$ cat config.mk
export PLATFORM = ihp-sg13g2
export DESIGN_NAME = reg_file_2r1w
export DESIGN_NICKNAME = d
export VERILOG_FILES = /design/src/rtl/reg_file_2r1w.sv
export SDC_FILE = /design/constraint.sdc
export NUM_CORES = 2
export LEC_CHECK = 0
export BUFFER_PORTS_ARGS = -buffer_cell sg13g2_buf_2
export CAP_MARGIN = 5
export CORE_MARGIN = 25
export CORE_UTILIZATION = 31
export CTS_CLUSTER_SIZE = 6
export DETAILED_ROUTE_END_ITERATION = 16
export HOLD_SLACK_MARGIN = 0.03
export MAX_ROUTING_LAYER = Metal4
export SETUP_SLACK_MARGIN = 0.4
export SLEW_MARGIN = 20
export SYNTH_ARGS = -nofsm -noshare
export SYNTH_HDL_FRONTEND = slang
export SYNTH_SLANG_ARGS = --single-unit
$ cat constraint.sdc
create_clock -name clk -period 1.14 [get_ports clk]
set_input_delay 0.114 -clock clk [delete_from_list [all_inputs] [get_ports clk]]
set_output_delay 0.114 -clock clk [all_outputs]
set_load 0.005 [all_outputs]
$ cat src/rtl/reg_file_2r1w.sv
// Register file with one write port and two independent registered read ports.
// Optional hard-wired zero register and optional write-to-read bypass.
// Reads have one cycle of latency, and there is no combinational path from any
// input to the read data outputs.
//
// Handshake: there is no backpressure. A read issued with re_x=1 at edge N is
// presented on rdata_x after edge N, and that value holds until the next edge
// with re_x=1 or a reset.

module reg_file_2r1w #(
    parameter int WIDTH    = 32,
    parameter int DEPTH    = 32,
    parameter int ZERO_REG = 1,
    parameter int BYPASS   = 1,
    localparam int AW      = $clog2(DEPTH)
) (
    input  logic             clk,
    input  logic             rst_n,
    input  logic             we,
    input  logic [AW-1:0]    waddr,
    input  logic [WIDTH-1:0] wdata,
    input  logic             re_a,
    input  logic [AW-1:0]    raddr_a,
    output logic [WIDTH-1:0] rdata_a,
    input  logic             re_b,
    input  logic [AW-1:0]    raddr_b,
    output logic [WIDTH-1:0] rdata_b
);

    // One extra bit so that DEPTH itself is representable, even when DEPTH is a
    // power of two and every address is legal.
    localparam logic [AW:0] DEPTH_W = (AW + 1)'(DEPTH);

    logic [WIDTH-1:0] mem_q [DEPTH];
    logic [WIDTH-1:0] rdata_a_q;
    logic [WIDTH-1:0] rdata_b_q;

    logic             wr_en_d;
    logic [WIDTH-1:0] rdata_a_d;
    logic [WIDTH-1:0] rdata_b_d;

    // Selects the value one read port captures at the next edge, in priority
    // order: out of range, zero register, bypass, then stored contents.
    function automatic logic [WIDTH-1:0] read_sel(input logic [AW-1:0] addr);
        logic [WIDTH-1:0] val;
        val = '0;
        if ({1'b0, addr} >= DEPTH_W) begin
            val = '0;
        end else if ((ZERO_REG != 0) && (addr == '0)) begin
            val = '0;
        end else if ((BYPASS != 0) && we && (waddr == addr)) begin
            val = wdata;
        end else begin
            val = mem_q[addr];
        end
        return val;
    endfunction

    // Decode which write actually lands and what each read port would capture.
    always_comb begin
        wr_en_d = we && ({1'b0, waddr} < DEPTH_W) &&
                  !((ZERO_REG != 0) && (waddr == '0));
        rdata_a_d = read_sel(raddr_a);
        rdata_b_d = read_sel(raddr_b);
    end

    // Storage array: cleared on reset, otherwise updated by a qualified write.
    always_ff @(posedge clk) begin
        if (!rst_n) begin
            for (int i = 0; i < DEPTH; i++) begin
                mem_q[i] <= '0;
            end
        end else if (wr_en_d) begin
            mem_q[waddr] <= wdata;
        end
    end

    // Read data registers: capture on enable, hold otherwise, clear on reset.
    always_ff @(posedge clk) begin
        if (!rst_n) begin
            rdata_a_q <= '0;
            rdata_b_q <= '0;
        end else begin
            if (re_a) begin
                rdata_a_q <= rdata_a_d;
            end
            if (re_b) begin
                rdata_b_q <= rdata_b_d;
            end
        end
    end

    assign rdata_a = rdata_a_q;
    assign rdata_b = rdata_b_q;

endmodule

==> impl_metrics.toml <==
[global_routing]
grt_pass1_wl_um = 483900
grt_pass1_vias = 55700
overflow = 0
grt_max_degree = 17
grt_use_total_pct = 13.63
antenna_found_initial = 14

[clock_tree]
cts.sinks = 1056
cts_made_buffers = 226
htree_levels = 5
cts_buffer_depth = 4
cts_tree = "done"
clkTransAtPathRegs_ns = 0.02
insertion_delay_ns = 0.44
cts-root-buf = "buf_16"

[power]
p_comb_share_pct = 7.6
swShare_pct = 17.50
p_total_mw = 103.5
internal_power_mw = 85.38
cellPowerDensity_mw_per_mm2 = 662.2
clkPwrFrac_pct = 43.1
vdd_drop_max_v = 0.02595
seq_power_share_pct = 49.3
p_leak_nw = 14610
p_switching_mw = 18.11

[worst_setup_path]
critPathRequiredTime_ns = 1.45
startpoint_type = "flop"
cp_slowest_cell = "a221oi_1"
cpPeakStageDelay_ns = 0.21
crit_family = "multiplexers"
r2r_slack_ns = 0.03
worstPathMaxFanout = 3
path_buf_inv = 1
path_class = "reg -> reg"
cp_data_arrival_time_ns = 1.41
endpoint_kind = "flop"
crit_chain = "mux4_1, mux2_1, a221oi_1, buf_2, o21ai_1"

[timing]
worst_pin_slew_ns = 0.5368
finalCritPeriodShare_pct = 96.99
rsz0062_at_grt = "true"
hold_viol_final = 0
slew-limit-headroom_pct = 78.59
slew_violations = 0
min_period_ns = 1.106
finalClockSkew_ns = 0.01505
setup_viol = 0
fmax_ghz = 0.9044
drv_fanout = 1

[die]
dieHeight_um = 656.5
rows = 160
num_tap_cells = 0
die_w_um = 656.5
dieArea_mm2 = 0.4309
ios = 116
start_util_pct = 31.12
core_mm2 = 0.3664

[synth]
synth_top_area_cell = "dfrbpq_1"
synthFlopType = "dfrbpq_1"
synth.area.top_cells = "dfrbpq_1 (45%), nand2_1 (12%), mux4_1 (11%)"
yosysTopAreaCellShare_pct = 45.38
syn_avg_cell_area_um2 = 17.85
synth_cell_types = 35
ys_seq_area_share_pct = 45.38
yosys-top-cells-count = "nand2_1 (1826), o21ai_1 (1160), dfrbpq_1 (1056), mux4_1 (344), mux2_1 (308)"
synth_cells = 6388
synth-seq-cells = 1056
synth.most_common_cell = "nand2_1"
syn_area_mm2 = 0.1140
yosys_warnings = 1

[flow_run]
cap_violations = 0

[detailed_routing]
wl_metal2_um = 163400
drt-vias-per-instance = 6.457
dr_total_vias = 57260
remaining_drc_errors = 0
first_pass_iters = 5
wl_metal4_um = 24900
ant_nets = 0
wl_um = 347300
drtIter0Drc = 4418
wl_metal3_um = 159000
routedWlPerCell_um = 39.17

[placed_design]
place_congestion = 0.6289
placed_area_mm2 = 0.1358
port_buffers = 115
dp.cells = 8312
hpwl_um = 266200

[outcome]
status = "complete, but fails checks"
failed_checks = "fanout limit"

[cells_and_area]
multi_input_area_mm2 = 0.05324
nFillCells = 21060
drive_above_1_share_pct = 24.25
finalNetCount = 8892
ff_latch_area_mm2 = 0.05232
fin_area_mm2 = 0.1563
layout.cells.non_filler = 8867
syn2layout_area_growth_pct = 37.09

[worst_hold_path]
hp-class = "in -> reg"
## state kept, by name, indices dropped and copies added (netlist names)
name     cells
rdata_a     32
mem_q      992
rdata_b     32
## power groups by stage
stage,Clock (mW),Combinational [mW],Sequential [mW]
2_1_floorplan,0,4.48,51.2
3_3_place_gp,0,7.02,51.3
3_5_place_dp,0,7.06,51.3
4_1_cts,44.4,7.50,51.0
5_1_grt,45.9,8.26,51.1
6_report,44.6,7.86,51.0
## worst min-delay path, stage by stage
cell and delay (ns):
buf_4 0.09, buf_1 0.09, nand3b_1 0.05, buf_4 0.12, o21ai_1 0.05
## kinds of logic after synthesis
logic type,Yosys count,synth area share (%)
other,1,0.006366
AO/OA/AOI/OAI,1386,11.52
XOR/XNOR,10,0.1273
buffers and inverters,774,9.191
multiplexers,652,16.40
flip-flops,1056,45.38
AND/OR/NAND/NOR,2509,17.38
## layout make-up
type	count	share of cell area [%]
multi-input combinational	4557	34.06
clock inverter	3	0.01393
timing repair buffer	1907	20.39
inverter	36	0.1254
tie	1056	4.903
sequential	1056	33.47
antenna	11	0.03831
clock buffer	241	6.994
## final timing paths
kind | from | endpoint | cells after the start
hold reg to reg | mem_q[4][9]$_SDFFCE_PN0P_ | mem_q[4][9]$_SDFFCE_PN0P_ | 2
setup reg to reg | mem_q[26][6]$_SDFFCE_PN0P_ | rdata_a[6]$_SDFFE_PN0P_ | 5
setup / recovery | mem_q[26][6]$_SDFFCE_PN0P_ | rdata_a[6]$_SDFFE_PN0P_ | 5
hold / removal | waddr[0] | mem_q[5][4]$_SDFFCE_PN0P_ | 5
## layer usage
metal | part of all wire, % | track usage, %
Metal5 | 0 | -
Metal4 | 7.2 | 0.9657
Metal3 | 46 | 16.69
Metal2 | 47 | 22.53
## cell usage in the layout, fill, tap and decap left out, drive strengths merged, types with 49 or more instances in the layout
| cell | netlist | final |
|---|---|---|
| a21oi | 49 | 49 |
| a221oi | 65 | 65 |
| a22oi | 107 | 107 |
| buf | 738 | 2107 |
| dfrbpq | 1056 | 1056 |
| mux2 | 308 | 308 |
| mux4 | 344 | 344 |
| nand2 | 1912 | 1912 |
| nand3 | 242 | 242 |
| nand4 | 56 | 56 |
| nor2 | 78 | 78 |
| nor2b | 62 | 62 |
| nor3 | 71 | 71 |
| o21ai | 1160 | 1160 |
| tiehi | 1 | 1056 |
## timing repair
| item | 4_1_cts | 5_1_grt |
|---|---|---|
| endpoints found under the setup margin | 881 | 1046 |
| resized for setup | 522 | 462 |
| setup buffers | 137 | 122 |
| endpoints found under the hold margin | 613 | 0 |
| hold buffers | 41 | 0 |
| pin swaps | 172 | 121 |
## metrics by stage
| step | hold slack (ns) | setup slack [ns] | util (%) | setup TNS, ns |
|---|---|---|---|---|
| CTS | 0.009243 | -0.02848 | 41.36 | -0.02848 |
| global route | 0.02246 | -0.08052 | 42.66 | -0.1027 |
| finish | 0.1083 | 0.03427 | 42.66 | 0 |
| floorplan | 0.2761 | 0.1016 | - | 0 |
| detailed placement | 0.2937 | -0.5295 | 37.07 | -232.37 |
| global placement | 0.2877 | -0.5116 | 37.06 | -212.66 |
No activity file was read; power rests on OpenSTA's default activity.
